`src/rtl/unidad_logica_secuencial.sv`:
```
// Logic unit: single-cycle AND/OR/XOR/NOT, bit-serial shifts/rotates,
// with a valid/ready handshake on both sides and a registered result plus flags.
module unidad_logica_secuencial #(
  parameter int N = 8,
  parameter int W = $clog2(N)
) (
  input  logic         clk,
  input  logic         rst,
  input  logic         inicio,
  output logic         listo_entrada,
  input  logic [N-1:0] operador1,
  input  logic [N-1:0] operador2,
  input  logic [3:0]   ALUControl,
  output logic [N-1:0] resultado,
  output logic         valido_salida,
  input  logic         acepta_salida,
  output logic         cero,
  output logic         negativo,
  output logic         acarreo,
  output logic         invalido
);

  typedef enum logic [1:0] {INACTIVO, CORRIENDO, LISTO} estado_t;

  estado_t        r_estado, w_estado_sig;
  logic [N-1:0]   r_trabajo;
  logic [W-1:0]   r_cont;
  logic [3:0]     r_op;
  logic [N-1:0]   r_resultado;
  logic           r_cero, r_negativo, r_acarreo, r_invalido;

  logic           w_listo, w_acepta, w_es_desp, w_largo, w_inm_inv, w_sale;
  logic [W-1:0]   w_k;
  logic [N-1:0]   w_inm_res, w_paso;

  assign w_listo   = (r_estado == INACTIVO) || ((r_estado == LISTO) && acepta_salida);
  assign w_acepta  = inicio && w_listo;
  assign w_k       = operador2[W-1:0];
  assign w_es_desp = (ALUControl >= 4'd4) && (ALUControl <= 4'd8);
  assign w_largo   = w_es_desp && (w_k != '0);

  // Result available on the accept edge: logic ops, invalid opcodes, zero-length shifts.
  always_comb begin
    w_inm_res = '0;
    w_inm_inv = 1'b0;
    case (ALUControl)
      4'd0:                         w_inm_res = operador1 & operador2;
      4'd1:                         w_inm_res = operador1 | operador2;
      4'd2:                         w_inm_res = operador1 ^ operador2;
      4'd3:                         w_inm_res = ~operador1;
      4'd4, 4'd5, 4'd6, 4'd7, 4'd8: w_inm_res = operador1;
      default:                      w_inm_inv = 1'b1;
    endcase
  end

  always_comb begin
    w_paso = r_trabajo;
    w_sale = 1'b0;
    case (r_op)
      4'd4: begin w_paso = {r_trabajo[N-2:0], 1'b0};          w_sale = r_trabajo[N-1]; end
      4'd5: begin w_paso = {1'b0, r_trabajo[N-1:1]};          w_sale = r_trabajo[0];   end
      4'd6: begin w_paso = {r_trabajo[N-1], r_trabajo[N-1:1]}; w_sale = r_trabajo[0];  end
      4'd7: begin w_paso = {r_trabajo[N-2:0], r_trabajo[N-1]}; w_sale = r_trabajo[N-1]; end
      4'd8: begin w_paso = {r_trabajo[0], r_trabajo[N-1:1]};   w_sale = r_trabajo[0];  end
      default: ;
    endcase
  end

  always_comb begin
    w_estado_sig = r_estado;
    case (r_estado)
      INACTIVO:  if (w_acepta) w_estado_sig = w_largo ? CORRIENDO : LISTO;
      CORRIENDO: if (r_cont == W'(1)) w_estado_sig = LISTO;
      LISTO: begin
        if (w_acepta)          w_estado_sig = w_largo ? CORRIENDO : LISTO;
        else if (acepta_salida) w_estado_sig = INACTIVO;
      end
      default:   w_estado_sig = INACTIVO;
    endcase
  end

  always_ff @(posedge clk) begin
    if (rst) r_estado <= INACTIVO;
    else     r_estado <= w_estado_sig;
  end

  always_ff @(posedge clk) begin
    if (rst) begin
      r_trabajo   <= '0;
      r_cont      <= '0;
      r_op        <= '0;
      r_resultado <= '0;
      r_cero      <= 1'b0;
      r_negativo  <= 1'b0;
      r_acarreo   <= 1'b0;
      r_invalido  <= 1'b0;
    end else if (w_acepta) begin
      r_trabajo <= operador1;
      r_cont    <= w_k;
      r_op      <= ALUControl;
      if (!w_largo) begin
        r_resultado <= w_inm_res;
        r_cero      <= (w_inm_res == '0);
        r_negativo  <= w_inm_res[N-1];
        r_acarreo   <= 1'b0;
        r_invalido  <= w_inm_inv;
      end
    end else if (r_estado == CORRIENDO) begin
      r_trabajo <= w_paso;
      r_cont    <= r_cont - W'(1);
      if (r_cont == W'(1)) begin
        r_resultado <= w_paso;
        r_cero      <= (w_paso == '0);
        r_negativo  <= w_paso[N-1];
        r_acarreo   <= w_sale;
        r_invalido  <= 1'b0;
      end
    end
  end

  assign listo_entrada = w_listo;
  assign valido_salida = (r_estado == LISTO);
  assign resultado     = r_resultado;
  assign cero          = r_cero;
  assign negativo      = r_negativo;
  assign acarreo       = r_acarreo;
  assign invalido      = r_invalido;

endmodule

```
`config.mk`:
```
export PLATFORM = ihp-sg13g2
export DESIGN_NAME = unidad_logica_secuencial
export DESIGN_NICKNAME = d
export VERILOG_FILES = /design/src/rtl/unidad_logica_secuencial.sv
export SDC_FILE = /design/constraint.sdc
export NUM_CORES = 1
export LEC_CHECK = 0
export BUFFER_PORTS_ARGS = -buffer_cell sg13g2_buf_1
export CAP_MARGIN = 5
export CORE_MARGIN = 20
export CORE_UTILIZATION = 58
export DETAILED_ROUTE_END_ITERATION = 12
export PLACE_DENSITY = 0.92
export SLEW_MARGIN = 20
export SYNTH_ARGS = -nofsm -noshare
export SYNTH_HDL_FRONTEND = slang
export SYNTH_SLANG_ARGS = --single-unit
```
`constraint.sdc`:
```
create_clock -name clk -period 2.1 [get_ports clk]
set_clock_uncertainty 0.15 [all_clocks]
set_input_delay 0 -clock clk [delete_from_list [all_inputs] [get_ports clk]]
set_output_delay 0 -clock clk [all_outputs]
set_load 0.005 [all_outputs]
```
== Word-level counts from Yosys, hierarchy flattened ==
Index checks and enable logic that the tools add are counted.

* Flip-flop bits (word level): 29
* Bits of input ports: 24
* Logic and storage cells: 88

* $add $sub $neg: 1
* Magnitude comparators: 2
* Eq/ne operators: 20
* Muxes and demuxes: 34
* Bitwise logic cells: 4
* Reductions and logical operators: 18

{| class="wikitable"
|+ Operators by type and width
! operator !! number
|-
| $pmux 8 s5 || 2
|-
| $mux 8 || 6
|-
| $eq 4x3->1 const B || 8
|-
| $mux 1 || 17
|-
| $logic_not 8->1 || 2
|-
| $mux 2 || 5
|-
| $reduce_or 9->1 || 1
|-
| $and 8x8->8 || 1
|-
| $eq 4x2->1 const B || 2
|-
| $eq 4x4->1 const B || 2
|-
| $not 8->8 || 1
|-
| $or 8x8->8 || 1
|-
| $xor 8x8->8 || 1
|-
| $mux 3 || 2
|-
| $ne 2x2->1 const B || 3
|-
| $pmux 2 s3 || 1
|-
| $reduce_and 3->1 || 2
|-
| $reduce_or 5->1 || 1
|-
| $eq 4x1->1 const B || 1
|-
| $ge 4x3->1 const B || 1
|-
| $le 4x4->1 const B || 1
|-
| $logic_and 1x1->1 || 4
|-
| $logic_not 4->1 || 1
|-
| $reduce_bool 2->1 || 2
|-
| other kinds (11) || 11
|}

== Logic depth before layout (Yosys ltp) ==
Gate-level depths: netlist of the first run.

* Depth in word-level cells: 6
* Mapped depth: 9
* Depth with buffers taken out: 7

== Least setup slack after synthesis of the first run ==
OpenSTA, ideal clock, no wires.

* Kind: flip-flop to flip-flop
* Start point: reg r_op[1]
* End point: reg r_cero, in the netlist cero
* Data arrival time: 1300 ps
* Data required time: 1820 ps
* Slack: 521 ps
* Stages on the path, launching flop included: 9
* Period minus slack after synthesis: 1579 ps
* Path through: dfrbpq_1 > buf_16 > xor2_1 > mux2_2 > nand2_1 > nand4_1 > nor2_1 > a221oi_1 > nor3_1

* Cells in the longest elaborated chain, start to end: 6

{| class="wikitable"
|+ RTL lines
! item !! RTL line !! RTL
|-
| from (decl) || 28 || <nowiki>logic [3:0] r_op;</nowiki>
|-
| from (signal assigned) || 100 || <nowiki>r_op <= ALUControl;</nowiki>
|-
| $eq 4x4->1 / $eq 4x3->1 (equally long branches) || 59 || <nowiki>case (r_op)</nowiki>
|-
| $pmux 8 s5 (*) || 59 ||
|-
| $logic_not 8->1 (*) || 113 || <nowiki>r_cero <= (w_paso == '0);</nowiki>
|-
| $mux 1 (*) || 111 || <nowiki>if (r_cont == W'(1)) begin</nowiki>
|-
| $mux 1 (*) || 108 || <nowiki>end else if (r_estado == CORRIENDO) begin</nowiki>
|-
| $mux 1 (*) || 97 || <nowiki>end else if (w_acepta) begin</nowiki>
|-
| to (signal assigned) || 103 || <nowiki>r_cero <= (w_inm_res == '0);</nowiki>
|-
| to (signal assigned) || 113 ||
|-
| to (decl) || 30 || <nowiki>logic r_cero, r_negativo, r_acarreo, r_invalido;</nowiki>
|}

Every way passes the cells marked *; elsewhere a longest branch is shown, timed or not. The select of a mux whose other input is x is not followed.
A chain may end at the register's enable or synchronous reset.

== Final worst setup path of the first run ==
* Start point: reg r_estado[1]
* End point: reg r_trabajo[3]

* Cells in the longest elaborated chain, start to end: 5

{| class="wikitable"
|+ RTL lines
! item !! RTL line !! RTL
|-
| from (decl) || 25 || <nowiki>estado_t r_estado, w_estado_sig;</nowiki>
|-
| from (signal assigned) || 84 || <nowiki>else r_estado <= w_estado_sig;</nowiki>
|-
| $eq 2x2->1 || 36 || <nowiki>assign w_listo = (r_estado == INACTIVO) || ((r_estado == LISTO) && acepta_salida);</nowiki>
|-
| $logic_and 1x1->1 || 36 ||
|-
| $logic_or 1x1->1 || 36 ||
|-
| $logic_and 1x1->1 || 37 || <nowiki>assign w_acepta = inicio && w_listo;</nowiki>
|-
| $mux 8 / $reduce_bool 2->1 (equally long branches) || - ||
|-
| to (signal assigned) || 98 || <nowiki>r_trabajo <= operador1;</nowiki>
|-
| to (signal assigned) || 109 || <nowiki>r_trabajo <= w_paso;</nowiki>
|-
| to (decl) || 26 || <nowiki>logic [N-1:0] r_trabajo;</nowiki>
|}

Parallel ways exist; a longest one is shown, timed or not.

==> results of run 1 <==
placed cells by master (no fill, tap or decap), types with 2 or more instances in the layout:
cell type	n
dfrbpq_1	28
a21oi_1	27
a22oi_1	23
nand3_1	17
nor3_1	7
nor2b_1	18
mux2_1	4
mux2_2	5
dlygate4sd3_1	14
nand2_1	51
buf_4	5
o21ai_1	34
buf_1	65
nor2_1	23
nand4_1	3
nand3b_1	10
or2_1	7
a221oi_1	5
and2_1	6
or4_1	2
inv_1	11
nand2b_1	9
tiehi	28
and4_1	2
Yosys cell counts:
| cell type | n | area [um^2] |
|---|---|---|
| o21ai_1 | 34 | 308 |
| and4_1 | 2 | 29.0 |
| inv_1 | 11 | 59.9 |
| nor2b_1 | 18 | 163 |
| or4_1 | 2 | 29.0 |
| buf_4 | 3 | 43.5 |
| a22oi_1 | 23 | 250 |
| nand3_1 | 17 | 154 |
| and2_1 | 6 | 54.4 |
| a21oi_1 | 27 | 245 |
| nor4_1 | 1 | 10.9 |
| xor2_1 | 1 | 14.5 |
| buf_2 | 1 | 9.07 |
| nor3_1 | 7 | 63.5 |
| or2_1 | 7 | 63.5 |
| buf_16 | 1 | 45.4 |
| nand2_1 | 51 | 370 |
| nand4_1 | 3 | 32.7 |
| a21o_1 | 1 | 12.7 |
| nand2b_1 | 9 | 81.6 |
| tiehi | 1 | 7.26 |
| nor2_1 | 23 | 167 |
| mux2_1 | 4 | 72.6 |
| buf_1 | 14 | 102 |
| a221oi_1 | 5 | 72.6 |
| mux2_2 | 5 | 99.8 |
| nor3_2 | 1 | 16.3 |
| nand3b_1 | 10 | 127 |
| dfrbpq_1 | 28 | 1370 |
stage by stage:
step	area, um^2	worst slack [ps]	power [mW]
3_3_place_gp	4510	447	1.06
5_1_grt	4850	6.67	1.35
2_1_floorplan	4270	521	0.993
4_1_cts	4810	117	1.28
3_5_place_dp	4510	343	1.07
6_report	4850	108	1.29
layer usage:
| layer | up-vias | share of wire |
|---|---|---|
| Metal1 | 1291 | - |
| Metal2 | 1143 | 0.53 |
| Metal3 | 165 | 0.39 |
| Metal4 | 2 | 0.077 |
| Metal5 | - | 0.0017 |
state kept, by name (all words and copies together) (netlist names):
signal,cells
resultado,8
invalido,1
r_trabajo,8
acarreo,1
r_op,4
r_estado,2
cero,1
r_cont,3
critical path, delay by kind of cell (launching register included):
kind / cells / cell delay [ps]
buf+inv: 3 / 790
simple gates: 3 / 560
flops: 1 / 210
compound gates: 2 / 170
worst max path at each step:
stage / startpoint / to / slack (ps) / cells after the start
detailed placement: r_op[0]$_SDFFE_PP0P_ / cero$_SDFFE_PP0P_ / 340 / 7
CTS: r_op[0]$_SDFFE_PP0P_ / r_trabajo[3]$_SDFFE_PP0P_ / 120 / 7
floorplan: r_op[1]$_SDFFE_PP0P_ / cero$_SDFFE_PP0P_ / 520 / 8
global placement: r_op[0]$_SDFFE_PP0P_ / cero$_SDFFE_PP0P_ / 450 / 7
global route: r_estado[1]$_SDFFE_PP0P_ / r_trabajo[3]$_SDFFE_PP0P_ / 7 / 8
finish: r_estado[1]$_SDFFE_PP0P_ / r_trabajo[3]$_SDFFE_PP0P_ / 110 / 8
timing repair:
item	CTS	global route
hold buffers	14	0
hold endpoints to repair	16	0
endpoints found under the setup margin	0	1
setup buffers	0	5
power by group through the flow:
| stage | sequential, mW | combinational (mW) | clock [mW] |
|---|---|---|---|
| after floorplan | 0.794 | 0.198 | 0 |
| after global placement | 0.801 | 0.260 | 0 |
| after detailed placement | 0.802 | 0.267 | 0 |
| after CTS | 0.792 | 0.285 | 0.204 |
| after global routing | 0.794 | 0.327 | 0.224 |
| final | 0.792 | 0.296 | 0.198 |
layout make-up:
| type | count | area (um^2) |
|---|---|---|
| clock buffer | 5 | 72.6 |
| fill | 304 | 1780 |
| inverter | 11 | 59.9 |
| multi-input combinational | 257 | 2440 |
| sequential | 28 | 1370 |
| tie | 28 | 203 |
| timing repair buffer | 79 | 700 |
cell families after synthesis:
logic type	share of synthesized area
compound gates	0.218
flops	0.337
xor+xnor	0.00356
buf+inv	0.0637
simple gates	0.334
mux	0.0423
other cells	0.00178
==> run_results.csv, run 1 <==
group,metric,value,unit
cells_and_area,postLayoutCoreUtil,0.731,
timing,worst_pin_slew,417,ps
clock_tree,clock_path_buffers,2,
synthesis,synth.ff_latch_count,28,
timing,report.final.hold_viol_count,0,
timing,rsz0062_at_grt,"no",
global_route,grt_start_max_net_pins,9,
pwr,max-vdd-ir-drop,3.50,mV
hold_path,hold_path_startpoint,"inicio",
pwr,p_leak,138,nW
die,placeableCoreArea,6630,um^2
synthesis,synth.lib_cells_used.distinct,29,
cells_and_area,layout_overhead_on_the_synthesized_area,18.9,%
timing,worst_slew_margin_rel,0.834,
critical_path,path_cells,"nor2b_1, nor3_1, buf_1, buf_1, a22oi_1, o21ai_1, nor2b_1, dlygate4sd3_1",
critical_path,critical_path.reg2reg.startpoint,"r_estado[1]$_SDFFE_PP0P_",
drt,drt_drc_violations_left,0,
critical_path,setup.reg_to_reg.worst_slack,110,ps
pwr,pwr-share-seq,0.616,
die,chipHeight,124,um
timing,fmax,502,MHz
critical_path,timing.critical_path.to_type,"flip-flop",
timing,tns,0,ps
clock_tree,cts_sinks,28,
pwr,p_per_area,266,nW/um^2
global_route,grt_antenna_before_repair,0,
timing,hold_ws,14.5,ps
drt,dr_total_vias,2601,
critical_path,critical-path-max-stage-delay,400,ps
critical_path,required,2030,ps
hold_path,hold_end,"invalido$_SDFFE_PP0P_",
critical_path,crit_type,"flip-flop to flip-flop",
die,row_count,21,
die,initial_utilization,0.615,
timing,layout_min_cycle_time,1990,ps
synthesis,synth.yosys.warnings,1,
critical_path,path_max_fanout,8,
synthesis,syn_area,4080,um^2
clock_tree,cts.clk_slew.worst_paths,50,ps
synthesis,syn_area_per_cell,12.9,um^2
clock_tree,clock-root-buffer,"buf_4",
critical_path,cp_data_arrival_time,1920,ps
timing,report.final.setup_viol,0,
place,port_buffers,37,
place,gp_routability_congestion,0.525,
pwr,switching_pwr,302,uW
cells_and_area,post_route_cells_drive_above_1_share,0.0270,
die,ios,38,
drt,metal3_length,3710,um
drt,drt_iter0_markers,236,
die,fp.dieW,124,um
timing,report.final.slew_viol_count,0,
cells_and_area,num-nets-final,434,
drt,routed_via_density,6.38,
outcome,outcome,"completed",
job,drv_cap,0,
drt,detail_route.wirelength.metal2,4980,um
pwr,p_clk_frac,0.154,
cells_and_area,diodes,0,
clock_tree,number_of_clock_buffers_inserted_by_tritoncts,5,
global_route,globalRoute.totalOverflow,0,
place,placedCellCount,384,
timing,drv_fanout,0,
critical_path,setup.worst_path.start_class,"flip-flop",
critical_path,critical_path.slowest_cell,"dlygate4sd3_1",
critical_path,rr_endpoint,"r_trabajo[3]$_SDFFE_PP0P_",
timing,post-route-period-util,0.949,
global_route,global_route.usage.metal3,0.113,
critical_path,worst-r2r-cell-count,8,
drt,drt_pass1_iterations,4,
cells_and_area,instances_no_fill,408,
drt,drt_wl_total,9440,um
synthesis,synth.yosys.seq_area_share,0.337,
synthesis,post_synth_inst_count,316,
drt,post_drt_antenna_nets,0,
die,tap_cell_count,0,
drt,routed_wire_length_per_instance,23.1,um
hold_path,worstHoldPathCells,5,
die,area_of_the_die,15300,um^2
global_route,groute.layer.metal2.usage,0.246,
clock_tree,post_cts_resize_count,0,
global_route,grt_usage,0.0855,
global_route,grt-busiest-layer,"Metal2",
global_route,global_route_wire_length_before_repair,15300,um
drt,routed_metal4_length,729,um
global_route,gr-usage-metal4,0.000912,
pwr,power.combinational.fraction,0.230,
pwr,cellInternalPower,985,uW
pwr,fraction_of_power_spent_switching_nets,0.235,
place,place.detailed.hpwl,7230,um
hold_path,hp-class,"primary input to flip-flop",
clock_tree,clk_latency,200,ps
clock_tree,h-tree-depth,2,
clock_tree,tritoncts,"built",
global_route,first_global_vias,2468,
No activity file was read; power rests on OpenSTA's default activity.
==> run 2, diff against run 1 <==
--- a/config.mk
+++ b/config.mk
@@ -5,6 +5,7 @@
 export SDC_FILE = /design/constraint.sdc
 export NUM_CORES = 1
 export LEC_CHECK = 0
+export ABC_AREA = 1
 export BUFFER_PORTS_ARGS = -buffer_cell sg13g2_buf_1
 export CAP_MARGIN = 5
 export CORE_MARGIN = 20
==> constraint.sdc (replaced) <==
create_clock -name clk -period 1.9 [get_ports clk]
set_clock_uncertainty 0.15 [all_clocks]
set_input_delay 0 -clock clk [delete_from_list [all_inputs] [get_ports clk]]
set_output_delay 0 -clock clk [all_outputs]
set_load 0.005 [all_outputs]
==> run 2 against run 1 <==
Power increased by 20%. Sequential power up 18%. Critical path type is now primary input to flip-flop. Via count down 3.3%. Register-to-register slack better by 230 ps. Cell count up 4.4%. Highest routed layer is now Metal4. Non-clock buffer count decreased by 10. Clock power rose by 12%. Hold slack gained 2.9 ps. Worst setup slack better by 38 ps. Utilization up 3.2 points. Synthesized area down 4.5%.
==> run_results.csv, run 2 <==
group,metric,value,unit
timing,hold_ws,17.4,ps
drt,routed_wire_length_per_instance,20.6,um
synthesis,syn_area,3890,um^2
synthesis,synth.yosys.seq_area_share,0.352,
timing,layout_min_cycle_time,1750,ps
drt,drt_drc_violations_left,0,
timing,worst_slew_margin_rel,0.858,
global_route,first_global_vias,2354,
clock_tree,tritoncts,"built",
timing,post-route-period-util,0.923,
cells_and_area,instances_no_fill,426,
place,gp_routability_congestion,0.506,
clock_tree,cts.clk_slew.worst_paths,50,ps
synthesis,syn_area_per_cell,11.5,um^2
critical_path,worst-r2r-cell-count,11,
cells_and_area,num-nets-final,452,
cells_and_area,postLayoutCoreUtil,0.763,
pwr,max-vdd-ir-drop,3.93,mV
clock_tree,cts_sinks,28,
synthesis,post_synth_inst_count,338,
timing,tns,0,ps
clock_tree,clock-root-buffer,"buf_4",
die,ios,38,
place,placedCellCount,403,
clock_tree,clk_latency,200,ps
drt,drt_wl_total,8770,um
die,fp.dieW,122,um
die,placeableCoreArea,6170,um^2
synthesis,synth.ff_latch_count,28,
timing,report.final.slew_viol_count,0,
pwr,pwr-share-seq,0.605,
pwr,p_per_area,328,nW/um^2
hold_path,worstHoldPathCells,5,
cells_and_area,post_route_cells_drive_above_1_share,0.0376,
pwr,p_leak,116,nW
cells_and_area,diodes,0,
pwr,p_clk_frac,0.144,
pwr,report.power.total,1.54,mW
synthesis,synth_top_flop_cell,"dfrbpq_1",
synthesis,yosysMostFrequentCell,"nand2_1",
outcome,outcome,"completed",
die,tap_cell_count,0,
global_route,grt_start_max_net_pins,9,
global_route,globalRoute.totalOverflow,0,
drt,post_drt_antenna_nets,0,
synthesis,synth.yosys.warnings,1,
cells_and_area,layout_commonest_cell,"nand2_1",
clock_tree,clock_path_buffers,2,
timing,worst_pin_slew,356,ps
timing,report.final.setup_viol,0,
global_route,global_route_wire_length_before_repair,14500,um
synthesis,synth.cells.most_frequent,"nand2_1 (70), nor2_1 (58), a21oi_1 (37), inv_1 (37), dfrbpq_1 (28)",
critical_path,path_max_fanout,7,
drt,drt_iter0_markers,316,
critical_path,cp_data_arrival_time,1690,ps
pwr,power.combinational.fraction,0.252,
critical_path,setup.reg_to_reg.worst_slack,340,ps
drt,dr_total_vias,2516,
synthesis,yosysTopAreaCellShare,0.352,
critical_path,crit_type,"primary input to flip-flop",
die,initial_utilization,0.631,
timing,drv_fanout,0,
synthesis,synth.lib_cells_used.distinct,26,
job,drv_cap,0,
pwr,switching_pwr,404,uW
drt,drt_pass1_iterations,5,
die,row_count,20,
cells_and_area,mostFrequentLayoutCells,"nand2_1 (70), nor2_1 (58), buf_1 (51), inv_1 (37), a21oi_1 (37)",
clock_tree,post_cts_resize_count,0,
pwr,fraction_of_power_spent_switching_nets,0.262,
hold_path,hp-class,"primary input to flip-flop",
timing,report.final.hold_viol_count,0,
global_route,grt_antenna_before_repair,0,
place,place.detailed.hpwl,7050,um
cells_and_area,layout_overhead_on_the_synthesized_area,20.8,%
die,chipHeight,122,um
timing,fmax,570,MHz
critical_path,setup.worst_path.start_class,"primary input",
synthesis,netlist.top_cell.by_area,"dfrbpq_1",
drt,routed_via_density,5.91,
critical_path,timing.critical_path.to_type,"flip-flop",
clock_tree,number_of_clock_buffers_inserted_by_tritoncts,5,
critical_path,required,1840,ps
timing,rsz0062_at_grt,"no",
synthesis,synth_top_cells_by_area,"dfrbpq_1 (35%), nand2_1 (13%), nor2_1 (11%)",
pwr,cellInternalPower,1.14,mW
die,area_of_the_die,14900,um^2
clock_tree,h-tree-depth,2,
place,port_buffers,37,
global_route,grt_usage,0.0865,
==> run 2: changes by cell type after synthesis, moves of 6 or more <==
| cell | before | now |
|---|---|---|
| nand2b_1 | 9 | 2 |
| nor2b_1 | 18 | 9 |
| a22oi_1 | 23 | 14 |
| o21ai_1 | 34 | 25 |
| a21oi_1 | 27 | 37 |
| inv_1 | 11 | 37 |
| and2_1 | 6 | 0 |
| nand2_1 | 51 | 70 |
| nand3b_1 | 10 | 2 |
| nor2_1 | 23 | 58 |
==> run 2: timing repair <==
action | in CTS | in global routing
hold buffers | 17 | 0
endpoints found under the hold margin | 18 | 0
setup buffers | 0 | 1
endpoints found under the setup margin | 0 | 2
==> run 2: logic make-up (layout without fill, tap and decap cells) <==
logic type / count (synthesis) / in the layout / synth area share
AO/OA/AOI/OAI: 79 / 79 / 0.195
other: 1 / 28 / 0.00186
buffers and inverters: 53 / 114 / 0.0899
flip-flops: 28 / 28 / 0.352
XOR/XNOR: 2 / 2 / 0.00746
AND/OR/NAND/NOR: 175 / 175 / 0.354
==> run 2: worst max-delay path, stage by stage <==
cell and delay (ps):
dlygate4sd3_1 370, buf_1 100, nor2_1 240, buf_1 240
nand2_1 80, nor2_1 180, nand2b_1 100, nand2_1 70
nor2_1 50, nand2_1 40, nor2_1 40, nand2_1 40
nand2_1 50, nor2b_1 60, nor2b_1 40
==> run 2: per-stage QoR <==
stage | setup WS, ps | instance area [um^2]
after floorplan | 619 | 4090
after global placement | 390 | 4340
after detailed placement | 341 | 4340
after CTS | 181 | 4690
after global routing | 18.1 | 4700
final | 145 | 4700
==> run 2: path summary, 6_finish.rpt <==
| kind | startpoint | endpoint |
|---|---|---|
| hold / removal | operador2[7] | resultado[7]$_SDFFE_PP0P_ |
| setup / recovery | ALUControl[2] | cero$_SDFFE_PP0P_ |
| hold reg to reg | invalido$_SDFFE_PP0P_ | invalido$_SDFFE_PP0P_ |
| setup reg to reg | r_op[0]$_SDFFE_PP0P_ | cero$_SDFFE_PP0P_ |
==> run 2: metal layers <==
| metal | global-route usage | wire [um] | vias up |
|---|---|---|---|
| Metal1 | - | - | 1272 |
| Metal2 | 0.240 | 4560 | 1103 |
| Metal3 | 0.120 | 3520 | 141 |
| Metal4 | 0.000976 | 696 | 0 |
| Metal5 | 0 | 0 | - |
==> run 2: cell type report <==
| cell class | count | area (um^2) |
|---|---|---|
| fillers | 293 | 1460 |
| repair buffers | 69 | 662 |
| multi-input cells | 256 | 2160 |
| tie cells | 28 | 203 |
| inverters | 40 | 230 |
| clock buffers | 5 | 72.6 |
| flip-flops and latches | 28 | 1370 |
==> run 2: power by group through the flow <==
| stage | Sequential (mW) | Clock, mW | Combinational, mW |
|---|---|---|---|
| finish | 0.933 | 0.222 | 0.389 |
| CTS | 0.933 | 0.224 | 0.383 |
| global route | 0.938 | 0.243 | 0.438 |
| global placement | 0.942 | 0 | 0.351 |
| floorplan | 0.937 | 0 | 0.253 |
| detailed placement | 0.944 | 0 | 0.360 |
